`config.mk`:
```
export PLATFORM = asap7
export DESIGN_NAME = cp0_exc_seq_flat
export DESIGN_NICKNAME = d
export VERILOG_FILES = /design/src/rtl/cp0_exc_seq_pkg.sv /design/src/rtl/cp0_exc_seq_if.sv /design/src/rtl/cp0_exc_seq.sv /design/src/flat_wrapper.sv
export SDC_FILE = /design/constraint.sdc
export NUM_CORES = 1
export LEC_CHECK = 0
export BUFFER_PORTS_ARGS = -buffer_cell BUFx2_ASAP7_75t_R
export CORE_MARGIN = 1
export CORE_UTILIZATION = 50
export CORNER = TC
export DETAILED_ROUTE_END_ITERATION = 8
export GPL_TIMING_DRIVEN = 0
export PLACE_DENSITY_LB_ADDON = 0.12
export SYNTH_ARGS = -nofsm -noshare
export SYNTH_HDL_FRONTEND = slang
export SYNTH_SLANG_ARGS = --single-unit
```
`constraint.sdc`:
```
# times in ps, capacitances in fF
create_clock -name clk -period 790 [get_ports clk]
set_input_delay 39.5 -clock clk [delete_from_list [all_inputs] [get_ports clk]]
set_output_delay 39.5 -clock clk [all_outputs]
set_load 1 [all_outputs]
```
`src/rtl/cp0_exc_seq_pkg.sv`:
```
// Shared CPU definitions: CP0 exception codes, handler entry and sequencer types.
package cpu_defs;

    localparam logic [4:0] EXC_INT  = 5'd0;
    localparam logic [4:0] EXC_ADEL = 5'd4;
    localparam logic [4:0] EXC_ADES = 5'd5;
    localparam logic [4:0] EXC_RI   = 5'd10;
    localparam logic [4:0] EXC_OV   = 5'd12;

    localparam logic [31:0] HANDLER_PC_DEF = 32'h0000_4180;
    localparam int unsigned CNT_W_DEF      = 16;

    typedef enum logic [1:0] {
        ST_RUN  = 2'd0,
        ST_HOLD = 2'd1,
        ST_TAKE = 2'd2,
        ST_ERET = 2'd3
    } seq_state_t;

    // Victim record handed to CP0 when a trap commits
    typedef struct packed {
        logic [31:0] pc;
        logic [4:0]  code;
        logic        nbd;
    } exc_rec_t;

endpackage

```
`src/rtl/cp0_exc_seq_if.sv`:
```
// M-stage / CP0 / PC-redirect signals seen by the exception sequencer.
interface cp0_exc_seq_if #(
    parameter int unsigned CNT_W = 16
);
    logic              m_valid;
    logic [31:0]       m_pc;
    logic              m_bd;
    logic [4:0]        m_exc_code;
    logic              m_eret;
    logic              int_req;
    logic              md_busy;
    logic [29:0]       epc;

    logic              stall;
    logic              flush;
    logic              redirect;
    logic [31:0]       redirect_pc;
    logic              cp0_exc_valid;
    logic [31:0]       cp0_pc;
    logic [4:0]        cp0_exc_code;
    logic              cp0_nbd;
    logic              cp0_exlclr;
    logic [CNT_W-1:0]  exc_count;

    modport master (
        output m_valid, m_pc, m_bd, m_exc_code, m_eret, int_req, md_busy, epc,
        input  stall, flush, redirect, redirect_pc, cp0_exc_valid, cp0_pc,
               cp0_exc_code, cp0_nbd, cp0_exlclr, exc_count
    );

    modport slave (
        input  m_valid, m_pc, m_bd, m_exc_code, m_eret, int_req, md_busy, epc,
        output stall, flush, redirect, redirect_pc, cp0_exc_valid, cp0_pc,
               cp0_exc_code, cp0_nbd, cp0_exlclr, exc_count
    );
endinterface

```
`src/rtl/cp0_exc_seq.sv`:
```
// Exception/interrupt sequencer: freezes the pipe for one decision cycle, then
// commits a trap or eret to CP0 and redirects fetch.
module cp0_exc_seq
    import cpu_defs::*;
#(
    parameter logic [31:0] HANDLER_PC = HANDLER_PC_DEF,
    parameter int unsigned CNT_W      = CNT_W_DEF
) (
    input  logic           clk,
    input  logic           reset,
    cp0_exc_seq_if.slave   bus
);

    seq_state_t        state_q, state_d;
    exc_rec_t          rec_q, rec_d;
    logic              rec_ld;
    logic [29:0]       epc_q;
    logic              epc_ld;
    logic [CNT_W-1:0]  count_q;
    logic              stall_c;
    logic              in_take, in_eret;

    // Priority decode: interrupt > synchronous exception > eret
    always_comb begin
        state_d = state_q;
        stall_c = 1'b0;
        rec_ld  = 1'b0;
        epc_ld  = 1'b0;
        rec_d   = '{pc: bus.m_pc, code: bus.m_exc_code, nbd: ~bus.m_bd};
        unique case (state_q)
            ST_RUN: begin
                if (bus.m_valid) begin
                    if (bus.int_req) begin
                        stall_c = 1'b1;
                        if (bus.md_busy) begin
                            state_d = ST_HOLD;
                        end else begin
                            rec_ld     = 1'b1;
                            rec_d.code = EXC_INT;
                            state_d    = ST_TAKE;
                        end
                    end else if (bus.m_exc_code != 5'd0) begin
                        stall_c = 1'b1;
                        rec_ld  = 1'b1;
                        state_d = ST_TAKE;
                    end else if (bus.m_eret) begin
                        stall_c = 1'b1;
                        epc_ld  = 1'b1;
                        state_d = ST_ERET;
                    end
                end
            end
            ST_HOLD: begin
                // Synchronous faults are never deferred behind mult/div
                stall_c = 1'b1;
                if (bus.m_exc_code != 5'd0) begin
                    rec_ld  = 1'b1;
                    state_d = ST_TAKE;
                end else if (!bus.int_req) begin
                    state_d = ST_RUN;
                end else if (!bus.md_busy) begin
                    rec_ld     = 1'b1;
                    rec_d.code = EXC_INT;
                    state_d    = ST_TAKE;
                end
            end
            ST_TAKE: state_d = ST_RUN;
            ST_ERET: state_d = ST_RUN;
            default: state_d = ST_RUN;
        endcase
    end

    always_ff @(posedge clk) begin
        if (reset) begin
            state_q <= ST_RUN;
            rec_q   <= '0;
            epc_q   <= '0;
            count_q <= '0;
        end else begin
            state_q <= state_d;
            if (rec_ld) rec_q <= rec_d;
            if (epc_ld) epc_q <= bus.epc;
            if (state_q == ST_TAKE) count_q <= count_q + CNT_W'(1);
        end
    end

    assign in_take = (state_q == ST_TAKE);
    assign in_eret = (state_q == ST_ERET);

    // Commit-cycle outputs decode straight from the registered state
    assign bus.stall         = stall_c & ~reset;
    assign bus.flush         = in_take | in_eret;
    assign bus.redirect      = in_take | in_eret;
    assign bus.redirect_pc   = in_take ? HANDLER_PC :
                               in_eret ? {epc_q, 2'b00} : 32'd0;
    assign bus.cp0_exc_valid = in_take;
    assign bus.cp0_exlclr    = in_eret;
    assign bus.cp0_pc        = rec_q.pc;
    assign bus.cp0_exc_code  = rec_q.code;
    assign bus.cp0_nbd       = rec_q.nbd;
    assign bus.exc_count     = count_q;

endmodule

```
`src/flat_wrapper.sv`:
```
// flat-port wrapper written by rule: the top's interface ports become plain ports
module cp0_exc_seq_flat import cpu_defs::*;
#(
    parameter logic [31:0] HANDLER_PC = HANDLER_PC_DEF,
    parameter int unsigned CNT_W      = CNT_W_DEF
)
  (clk, reset, bus_m_valid, bus_m_pc, bus_m_bd, bus_m_exc_code, bus_m_eret, bus_int_req, bus_md_busy, bus_epc, bus_stall, bus_flush, bus_redirect, bus_redirect_pc, bus_cp0_exc_valid, bus_cp0_pc, bus_cp0_exc_code, bus_cp0_nbd, bus_cp0_exlclr, bus_exc_count);
  cp0_exc_seq_if #(.CNT_W(CNT_W)) bus_i ();
  input  logic clk;
  input  logic reset;
  input wire logic [$bits(bus_i.m_valid)-1:0] bus_m_valid;
  input wire logic [$bits(bus_i.m_pc)-1:0] bus_m_pc;
  input wire logic [$bits(bus_i.m_bd)-1:0] bus_m_bd;
  input wire logic [$bits(bus_i.m_exc_code)-1:0] bus_m_exc_code;
  input wire logic [$bits(bus_i.m_eret)-1:0] bus_m_eret;
  input wire logic [$bits(bus_i.int_req)-1:0] bus_int_req;
  input wire logic [$bits(bus_i.md_busy)-1:0] bus_md_busy;
  input wire logic [$bits(bus_i.epc)-1:0] bus_epc;
  output wire logic [$bits(bus_i.stall)-1:0] bus_stall;
  output wire logic [$bits(bus_i.flush)-1:0] bus_flush;
  output wire logic [$bits(bus_i.redirect)-1:0] bus_redirect;
  output wire logic [$bits(bus_i.redirect_pc)-1:0] bus_redirect_pc;
  output wire logic [$bits(bus_i.cp0_exc_valid)-1:0] bus_cp0_exc_valid;
  output wire logic [$bits(bus_i.cp0_pc)-1:0] bus_cp0_pc;
  output wire logic [$bits(bus_i.cp0_exc_code)-1:0] bus_cp0_exc_code;
  output wire logic [$bits(bus_i.cp0_nbd)-1:0] bus_cp0_nbd;
  output wire logic [$bits(bus_i.cp0_exlclr)-1:0] bus_cp0_exlclr;
  output wire logic [$bits(bus_i.exc_count)-1:0] bus_exc_count;
  assign bus_i.m_valid = bus_m_valid;
  assign bus_i.m_pc = bus_m_pc;
  assign bus_i.m_bd = bus_m_bd;
  assign bus_i.m_exc_code = bus_m_exc_code;
  assign bus_i.m_eret = bus_m_eret;
  assign bus_i.int_req = bus_int_req;
  assign bus_i.md_busy = bus_md_busy;
  assign bus_i.epc = bus_epc;
  assign bus_stall = bus_i.stall;
  assign bus_flush = bus_i.flush;
  assign bus_redirect = bus_i.redirect;
  assign bus_redirect_pc = bus_i.redirect_pc;
  assign bus_cp0_exc_valid = bus_i.cp0_exc_valid;
  assign bus_cp0_pc = bus_i.cp0_pc;
  assign bus_cp0_exc_code = bus_i.cp0_exc_code;
  assign bus_cp0_nbd = bus_i.cp0_nbd;
  assign bus_cp0_exlclr = bus_i.cp0_exlclr;
  assign bus_exc_count = bus_i.exc_count;
  cp0_exc_seq #(.HANDLER_PC(HANDLER_PC), .CNT_W(CNT_W)) u_core (.clk(clk), .reset(reset), .bus(bus_i));
endmodule
```
==> impl_metrics.env, run 1 <==
export IMPL_status="complete, no violations"
export IMPL_detailroute_via_count=4474
export IMPL_hold_viol_final=0
export IMPL_detail_route_vias_per_cell=6.09
export IMPL_cts_root_buf="BUFx2"
export IMPL_core_um2=107
export IMPL_timing_critical_path_required_ps=751
export IMPL_path_class="reg2out"
export IMPL_ys_ff_latch=86
export IMPL_layout_filler_cells=554
export IMPL_worst_clock_skew_ps=5.65
export IMPL_route_detailed_drc=0
export IMPL_synthesis_yosys_warnings=1
export IMPL_slew_limit_headroom_pct=77.6
export IMPL_grt_setup_unrepaired="no"
export IMPL_worst_ir_drop_vdd_mv=1.78
export IMPL_final_cell_count_no_fill=735
export IMPL_maximum_number_of_pins_on_one_net_before_global_route_repair=14
export IMPL_synthesis_area_per_instance_um2=0.130
export IMPL_all_layer_gr_usage_pct=9.59
export IMPL_critPathSlowestCell="DFFHQNx1"
export IMPL_most_common_layout_cells="BUFx2, DFFHQNx1, OA21x2, INVx1, NAND2x1"
export IMPL_slew_violations=0
export IMPL_boundaryPins=165
export IMPL_reg2reg_setup_slack_ps=489
export IMPL_cell_mode_on_critical_path="BUFx2"
export IMPL_global_route_wire_length_before_repair_um=1940
export IMPL_die_footprint_um2=156
export IMPL_power_leakage_nw=72.3
export IMPL_cts_path_max_buffers=2
export IMPL_final_critical_path_setup_slack_ps=422
export IMPL_min_period_over_period_pct=46.6
export IMPL_buffer_ports_inserted=161
export IMPL_postRouteWirelength_um=1210
export IMPL_h_tree_depth=3
export IMPL_power_density_nw_per_um2=3480
export IMPL_die_h_um=12.5
export IMPL_placed_cells=660
export IMPL_cts_made_buffers=9
export IMPL_final_nets=729
export IMPL_die_x_um=12.5
export IMPL_drt_pre_antenna_iters=3
export IMPL_tritoncts_num_sinks=86
export IMPL_worstSkewPairLatency_ps=66
export IMPL_setup_violations=0
export IMPL_clk_transition_reported_paths_ps=39
export IMPL_kind_of_capture_point_of_the_worst_setup_path="primary output"
export IMPL_cp_slowest_stage_delay_ps=64
export IMPL_gate_count_post_synth=422
export IMPL_setup_tns_ps=0
export IMPL_worstPathCellList="BUFx2 -> OR2x2 -> BUFx2 -> BUFx2 -> NOR2x1 -> BUFx2"
export IMPL_clock_fmax_mhz=2720
export IMPL_routability_driven_placement_congestion_ratio=0.530
export IMPL_num_antenna_cells=0
export IMPL_final_common_cell="BUFx2"
export IMPL_via_count_of_the_first_global_routing_pass=4446
export IMPL_drt_first_iter_violations=78
export IMPL_synth_seq_area_share_pct=45.6
export IMPL_ant_nets=0
export IMPL_post_cts_setup_buffer_count=0
export IMPL_final_layout_size_suffix_gt1_share_pct=58.0
export IMPL_max_cap_violations=0
export IMPL_worst_slew_pin_slew_ps=71.8
export IMPL_tritoncts_clock_tree="done"
export IMPL_synth_distinct_cells=25
export IMPL_finalWorstPathRequiredPeriod_ps=368
export IMPL_place_detailed_hpwl_um=903
export IMPL_synthesis_area_um2=55.1
export IMPL_worst_hold_path_type="in2reg"
export IMPL_startpoint_type="flop"
export IMPL_worstPathMaxFanout=10
export IMPL_routed_wire_length_per_instance_um=1.65
export IMPL_globalRouteOverflowTotal=0
export IMPL_synthToLayoutAreaGrowth_pct=36.4
export IMPL_detailedPlace_worstSlack_ps=478
export IMPL_placementRows=38
export IMPL_starting_density_of_the_core_pct=51.5
export IMPL_worst_endpoint_arrival_ps=328
[routing by layer]
layer	vias up	share of wire (%)	wire length [µm]	GRT usage, %
M7	-	0	0	0
M4	94	14	169	5.89
M2	2235	35	420	19.5
M1	1846	-	-	-
M6	0	0	0	0
M5	0	6.1	74	4.17
M3	299	45	545	17.9
[sequential cells by signal, indices dropped and copies added, names as in the netlist]
signal / count
u_core.bus.cp0_pc: 32
u_core.epc_q: 30
u_core.bus.exc_count: 16
u_core.bus.cp0_exc_code: 5
u_core.state_q: 2
u_core.bus.cp0_nbd: 1
[logic make-up after synthesis]
logic type / Yosys count / share of synthesized area, %
other cells: 1 / 0.0794
simple gates: 115 / 19.0
xor+xnor: 6 / 1.75
buf+inv: 94 / 10.5
compound gates: 120 / 23.2
flops: 86 / 45.6
[metrics by stage]
step | power [mW] | hold WS (ps) | area (µm²) | util (%)
after global routing | 0.269 | -0.253 | 75.1 | 70.2
final | 0.261 | 4.87 | 75.1 | 70.2
after CTS | 0.260 | 0.397 | 73.3 | 68.6
after detailed placement | 0.185 | 53.0 | 69.1 | 64.6
after global placement | 0.184 | 52.7 | 69.1 | 64.6
after floorplan | 0.168 | 51.4 | 55.1 | -
[synthesized netlist by cell type]
library cell  count  area [µm²]
DFFHQNx1         86        25.1
OA21x2           66        6.74
INVx1            61        2.67
NAND2x1          35        3.06
NOR2x1           33        2.89
OA211x2          31        3.62
BUFx2            24        1.75
AND3x1           14        1.22
AO21x1            9       0.787
OR3x1             9       0.787
AND2x2            7       0.612
AOI21x1           7       0.816
OAI21x1           7       0.816
OR5x1             7       0.816
XNOR2x2           6       0.962
BUFx3             4       0.350
BUFx12f           3       0.787
OR2x2             3       0.262
OR4x1             3       0.306
AND4x1            2       0.204
AND5x1            1       0.117
BUFx6f            1       0.146
INVx2             1      0.0583
NOR3x1            1       0.160
TIELOx1           1      0.0437
[final timing paths]
kind	endpoint	cells past startpoint	start
max	bus_redirect_pc[21]	6	u_core.state_q[1]
min	u_core.bus.cp0_pc[29]	3	bus_m_pc[29]
max reg2reg	u_core.bus.exc_count[12]	5	u_core.bus.exc_count[2]
min reg2reg	u_core.bus.cp0_nbd	1	u_core.bus.cp0_nbd
[report_power, final]
part,internal [mW],total [mW],switching [mW]
Clock,0.0354,0.0776,0.0422
Combinational,0.0262,0.0461,0.0199
Sequential,0.135,0.138,0.00215
[worst max-delay path, delay by kind of cell, from the launching register on]
family        cells  cell delay [ps]
buf+inv           4              150
flops             1               64
simple gates      2               47
[layout make-up]
| type | count | area, µm² | area share [%] |
|---|---|---|---|
| buffer | 32 | 3.03 | 4.04 |
| clock buffer | 14 | 1.59 | 2.12 |
| clock inverter | 1 | 0.0729 | 0.0971 |
| inverter | 62 | 2.73 | 3.63 |
| multi-input combinational | 241 | 24.2 | 32.2 |
| sequential | 86 | 25.1 | 33.4 |
| tap | 76 | 2.22 | 2.95 |
| tie | 2 | 0.0875 | 0.117 |
| timing repair buffer | 221 | 16.1 | 21.5 |
[timing repair]
item                                   CTS  global route
resized for setup                        0             0
endpoints found under the hold margin   36            24
hold buffers                            36            24
No activity file was read; power rests on OpenSTA's default activity.
==> run 2, diff against run 1 <==
--- a/config.mk
+++ b/config.mk
@@ -7,7 +7,7 @@
 export LEC_CHECK = 0
 export BUFFER_PORTS_ARGS = -buffer_cell BUFx2_ASAP7_75t_R
 export CORE_MARGIN = 1
-export CORE_UTILIZATION = 50
+export CORE_UTILIZATION = 46
 export CORNER = TC
 export DETAILED_ROUTE_END_ITERATION = 8
 export GPL_TIMING_DRIVEN = 0
==> constraint.sdc (replaced) <==
# times in ps, capacitances in fF
create_clock -name clk -period 308 [get_ports clk]
set_input_delay 15.4 -clock clk [delete_from_list [all_inputs] [get_ports clk]]
set_output_delay 15.4 -clock clk [all_outputs]
set_load 1 [all_outputs]
==> impl_metrics.env, run 2 (synthesized netlist as in run 1, its figures left out) <==
export IMPL_startpoint_type="flop"
export IMPL_starting_density_of_the_core_pct=46.7
export IMPL_maximum_number_of_pins_on_one_net_before_global_route_repair=13
export IMPL_clock_fmax_mhz=3330
export IMPL_grt_setup_unrepaired="no"
export IMPL_place_detailed_hpwl_um=913
export IMPL_die_x_um=12.9
export IMPL_setup_tns_ps=0
export IMPL_worst_slew_pin_slew_ps=70.1
export IMPL_min_period_over_period_pct=97.4
export IMPL_fin_worst_hold_slack_ps=4.46
export IMPL_clk_transition_reported_paths_ps=24
export IMPL_fin_total_pwr_mw=0.664
export IMPL_worstSkewPairLatency_ps=64
export IMPL_timing_critical_path_required_ps=360
export IMPL_cts_root_buf="BUFx4"
export IMPL_max_cap_violations=0
export IMPL_worstRegToRegCells=5
export IMPL_worstPathCellList="OR4x1 -> OR5x1 -> OR5x1 -> XNOR2x2 -> AND2x2"
export IMPL_global_route_wire_length_before_repair_um=2100
export IMPL_hold_viol_final=0
export IMPL_final_layout_size_suffix_gt1_share_pct=61.6
export IMPL_worst_ir_drop_vdd_mv=5.24
export IMPL_slew_violations=0
export IMPL_cp_slowest_stage_delay_ps=68
export IMPL_postRouteWirelength_um=1330
export IMPL_route_detailed_drc=0
export IMPL_power_leakage_nw=76.9
export IMPL_die_footprint_um2=167
export IMPL_worst_clock_skew_ps=3.70
export IMPL_final_nets=790
export IMPL_core_um2=118
export IMPL_most_common_layout_cells="BUFx2, DFFHQNx1, OA21x2, INVx1, NAND2x1"
export IMPL_die_h_um=12.9
export IMPL_tritoncts_clock_tree="done"
export IMPL_synthToLayoutAreaGrowth_pct=44.7
export IMPL_globalRouteOverflowTotal=0
export IMPL_detailedPlace_worstSlack_ps=9.08
export IMPL_placementRows=40
export IMPL_hold_depth=4
export IMPL_final_critical_path_setup_slack_ps=7.98
export IMPL_power_density_nw_per_um2=8340
export IMPL_worst_endpoint_arrival_ps=352
export IMPL_drt_pre_antenna_iters=4
export IMPL_via_count_of_the_first_global_routing_pass=4763
export IMPL_ant_nets=0
export IMPL_detailroute_via_count=4817
export IMPL_kind_of_capture_point_of_the_worst_setup_path="flop"
export IMPL_num_antenna_cells=0
export IMPL_worstPathMaxFanout=6
export IMPL_cell_mode_on_critical_path="OR5x1"
export IMPL_boundaryPins=165
export IMPL_buffer_ports_inserted=161
export IMPL_all_layer_gr_usage_pct=9.74
export IMPL_drt_first_iter_violations=44
export IMPL_cts_made_buffers=9
export IMPL_final_common_cell="BUFx2"
export IMPL_routability_driven_placement_congestion_ratio=0.530
export IMPL_h_tree_depth=3
export IMPL_status="complete, no violations"
export IMPL_critPathSlowestCell="OR5x1"
export IMPL_cts_path_max_buffers=2
export IMPL_largest_reg_flops=32
export IMPL_finalWorstPathRequiredPeriod_ps=300
export IMPL_tritoncts_num_sinks=86
export IMPL_path_class="reg2reg"
export IMPL_setup_violations=0
export IMPL_routed_wire_length_per_instance_um=1.66
export IMPL_worst_hold_path_type="in2reg"
export IMPL_detail_route_vias_per_cell=6.01
export IMPL_slew_limit_headroom_pct=78.1
## run 2: cell count changes in the layout (fill, tap and decap cells not counted)
cell	change
BUFx2	+55
BUFx4	+9
BUFx3	+1
BUFx10	-4
BUFx6f	+1
OR2x6	+1
OR2x2	-1
## run 2: final timing paths
check                                              from                        to  slack, ps
worst max-delay path            u_core.bus.exc_count[2]  u_core.bus.exc_count[12]          8
worst min register to register       u_core.bus.cp0_nbd        u_core.bus.cp0_nbd         54
worst min-delay path                       bus_m_pc[18]     u_core.bus.cp0_pc[18]          4
worst max register to register  u_core.bus.exc_count[2]  u_core.bus.exc_count[12]          8
## run 2: through the flow
step | util, % | instances | area (µm²)
2_1_floorplan | - | 423 | 55.1
3_3_place_gp | 58.7 | 664 | 69.2
3_5_place_dp | 58.7 | 664 | 69.2
4_1_cts | 67.1 | 794 | 79.0
5_1_grt | 67.6 | 801 | 79.6
6_report | 67.6 | 801 | 79.6
## run 2: layout make-up
type / count / area (µm²)
fillers: 641 / 38.2
multi-input cells: 241 / 24.3
plain buffers: 31 / 3.09
flip-flops and latches: 86 / 25.1
tie cells: 2 / 0.0875
well taps: 80 / 2.33
clock inverters: 1 / 0.0729
inverters: 62 / 2.73
repair buffers: 283 / 20.6
clock buffers: 15 / 1.36
## run 2: worst max-delay path: cells and delay by family (launching register included)
family	cells	cell delay [ps]
XOR/XNOR	1	32
flip-flops	1	67
AND/OR/NAND/NOR	4	189
## run 2: report_power, final
part | total (mW) | internal (mW) | leakage, nW | switching [mW]
Sequential | 0.354 | 0.349 | 19.1 | 0.00561
Combinational | 0.133 | 0.0777 | 56.2 | 0.0554
Clock | 0.177 | 0.0729 | 1.56 | 0.104
## run 2: routing by layer
metal / vias to the layer above / wire, µm / GRT usage [%]
M3: 321 / 600 / 18.5
M1: 1969 / - / -
M4: 109 / 154 / 4.47
M6: 0 / 0 / 0
M7: - / 0 / 0
M5: 0 / 95 / 5.02
M2: 2418 / 477 / 20.2
## run 2: repair_timing
action,CTS,global route
setup endpoints to repair,20,19
endpoints found under the hold margin,70,7
cloned,0,0
resized for setup,6,1
setup buffers,0,0
hold buffers,115,7
==> run 3, diff against run 2 <==
--- a/config.mk
+++ b/config.mk
@@ -7,9 +7,10 @@
 export LEC_CHECK = 0
 export BUFFER_PORTS_ARGS = -buffer_cell BUFx2_ASAP7_75t_R
 export CORE_MARGIN = 1
-export CORE_UTILIZATION = 46
+export CORE_UTILIZATION = 45
 export CORNER = TC
 export DETAILED_ROUTE_END_ITERATION = 8
+export GPL_ROUTABILITY_DRIVEN = 1
 export GPL_TIMING_DRIVEN = 0
 export PLACE_DENSITY_LB_ADDON = 0.12
 export SYNTH_ARGS = -nofsm -noshare
==> impl_metrics.env, run 3 (synthesized netlist as in run 1, its figures left out) <==
export IMPL_status="complete, no violations"
export IMPL_detailroute_via_count=4866
export IMPL_grt_setup_unrepaired="no"
export IMPL_die_footprint_um2=171
export IMPL_slew_limit_headroom_pct=76.5
export IMPL_routed_wire_length_per_instance_um=1.65
export IMPL_multi_input_comb_area_um2=24.3
export IMPL_clock_fmax_mhz=3320
export IMPL_wl_m2_um=479
export IMPL_synthToLayoutAreaGrowth_pct=47.9
export IMPL_routability_driven_placement_congestion_ratio=0.530
export IMPL_layout_filler_cells=607
export IMPL_placementRows=40
export IMPL_worstSkewPairLatency_ps=64
export IMPL_finalWorstPathRequiredPeriod_ps=301
export IMPL_die_x_um=13.1
export IMPL_fin_worst_hold_slack_ps=4.15
export IMPL_path_class="reg2reg"
export IMPL_tritoncts_num_sinks=86
export IMPL_final_nets=811
export IMPL_post_cts_setup_buffer_count=0
export IMPL_power_leakage_nw=78.7
export IMPL_most_common_layout_cells="BUFx2, DFFHQNx1, OA21x2, INVx1, NAND2x1"
export IMPL_detail_route_vias_per_cell=5.93
export IMPL_kind_of_capture_point_of_the_worst_setup_path="flop"
export IMPL_worst_hold_path_type="in2reg"
export IMPL_tritoncts_clock_tree="done"
export IMPL_global_route_wire_length_before_repair_um=2130
export IMPL_power_density_nw_per_um2=8520
export IMPL_max_cap_violations=0
export IMPL_starting_density_of_the_core_pct=46.3
export IMPL_final_cell_count_no_fill=821
export IMPL_place_detailed_hpwl_um=910
export IMPL_timing_critical_path_required_ps=361
export IMPL_fin_area_um2=81.4
export IMPL_worst_clock_skew_ps=3.44
export IMPL_via_count_of_the_first_global_routing_pass=4775
export IMPL_cts_made_buffers=9
export IMPL_die_h_um=13.1
export IMPL_m4_wirelength_um=169
export IMPL_worst_endpoint_arrival_ps=354
export IMPL_startpoint_type="flop"
export IMPL_num_antenna_cells=0
export IMPL_detailedPlace_worstSlack_ps=8.29
export IMPL_core_um2=119
export IMPL_cts_path_max_buffers=2
export IMPL_setup_tns_ps=0
export IMPL_slew_violations=0
export IMPL_drt_first_iter_violations=72
export IMPL_worstPathCellList="OR4x1 -> OR5x1 -> OR5x1 -> XNOR2x2 -> AND2x2"
export IMPL_final_common_cell="BUFx2"
export IMPL_length_of_routed_m3_wiring_um=619
export IMPL_ant_nets=0
export IMPL_worstPathMaxFanout=6
export IMPL_critPathSlowestCell="DFFHQNx1"
export IMPL_boundaryPins=165
export IMPL_hold_viol_final=0
export IMPL_final_layout_size_suffix_gt1_share_pct=62.6
export IMPL_largest_reg_flops=32
export IMPL_critical_path_n_buffers_inverters=0
export IMPL_cts_root_buf="BUFx4"
export IMPL_cp_slowest_stage_delay_ps=68
export IMPL_instance_area_at_placement_um2=69.2
export IMPL_h_tree_depth=3
export IMPL_family_of_cells_with_the_greatest_summed_delay_on_the_critical_path="simple AND/OR/NAND/NOR gates"
export IMPL_worst_ir_drop_vdd_mv=6.22
export IMPL_min_period_over_period_pct=97.7
export IMPL_worst_slew_pin_slew_ps=75.1
export IMPL_regArea_um2=25.1
export IMPL_clk_transition_reported_paths_ps=25
export IMPL_postRouteWirelength_um=1360
export IMPL_final_critical_path_setup_slack_ps=7.08
export IMPL_route_detailed_drc=0
export IMPL_setup_violations=0
export IMPL_globalRouteOverflowTotal=0
export IMPL_drt_pre_antenna_iters=4
export IMPL_all_layer_gr_usage_pct=9.66
export IMPL_maximum_number_of_pins_on_one_net_before_global_route_repair=14
export IMPL_placed_cells=664
export IMPL_buffer_ports_inserted=161
export IMPL_cell_mode_on_critical_path="OR5x1"
-- run 3: cell count changes in the layout (fill, tap and decap cells not counted), sizes merged --
| cell | previous run | this run |
|---|---|---|
| BUF | 329 | 348 |
| INV | 63 | 64 |
-- run 3: stage by stage --
stage | power (mW) | util, %
6_report | 0.694 | 68.4
5_1_grt | 0.715 | 68.4
4_1_cts | 0.691 | 66.8
3_5_place_dp | 0.474 | 58.1
3_3_place_gp | 0.473 | 58.1
2_1_floorplan | 0.432 | -
-- run 3: worst min-delay path, stage by stage --
cell and delay (ps):
BUFx2 15, BUFx2 17, OA21x2 22, OA21x2 15
-- run 3: where the power goes --
part	switching, mW	internal [mW]	leakage (nW)
clock	0.108	0.0941	2.11
sequential	0.00547	0.348	19.1
combinational	0.0567	0.0809	57.4
-- run 3: final timing paths --
path | startpoint | endpoint | slack, ps | cells after the start
max | u_core.bus.exc_count[2] | u_core.bus.exc_count[12] | 7 | 5
min | bus_m_pc[3] | u_core.bus.cp0_pc[3] | 4 | 4
max reg2reg | u_core.bus.exc_count[2] | u_core.bus.exc_count[12] | 7 | 5
min reg2reg | u_core.bus.cp0_nbd | u_core.bus.cp0_nbd | 54 | 1
-- run 3: timing repair --
item / 4_1_cts / 5_1_grt
hold endpoints to repair: 70 / 27
gates resized for setup: 5 / 0
setup endpoints to repair: 20 / 0
hold buffers: 116 / 27
-- run 3: area by class of cell --
class                   count  share of cell area, %
repair buffers            304                   27.2
plain buffers              31                   3.74
multi-input cells         241                   29.8
clock buffers              13                   1.92
well taps                  80                   2.87
clock inverters             2                  0.179
inverters                  62                   3.35
tie cells                   2                  0.107
flip-flops and latches     86                   30.8
-- run 3: routing by layer --
metal | global-route usage (%) | vias up | share of wire (%)
M1 | - | 2010 | -
M2 | 19.7 | 2457 | 35
M3 | 18.2 | 303 | 46
M4 | 5.50 | 96 | 12
M5 | 4.40 | 0 | 6.6
M6 | 0 | 0 | 0
M7 | 0 | - | 0
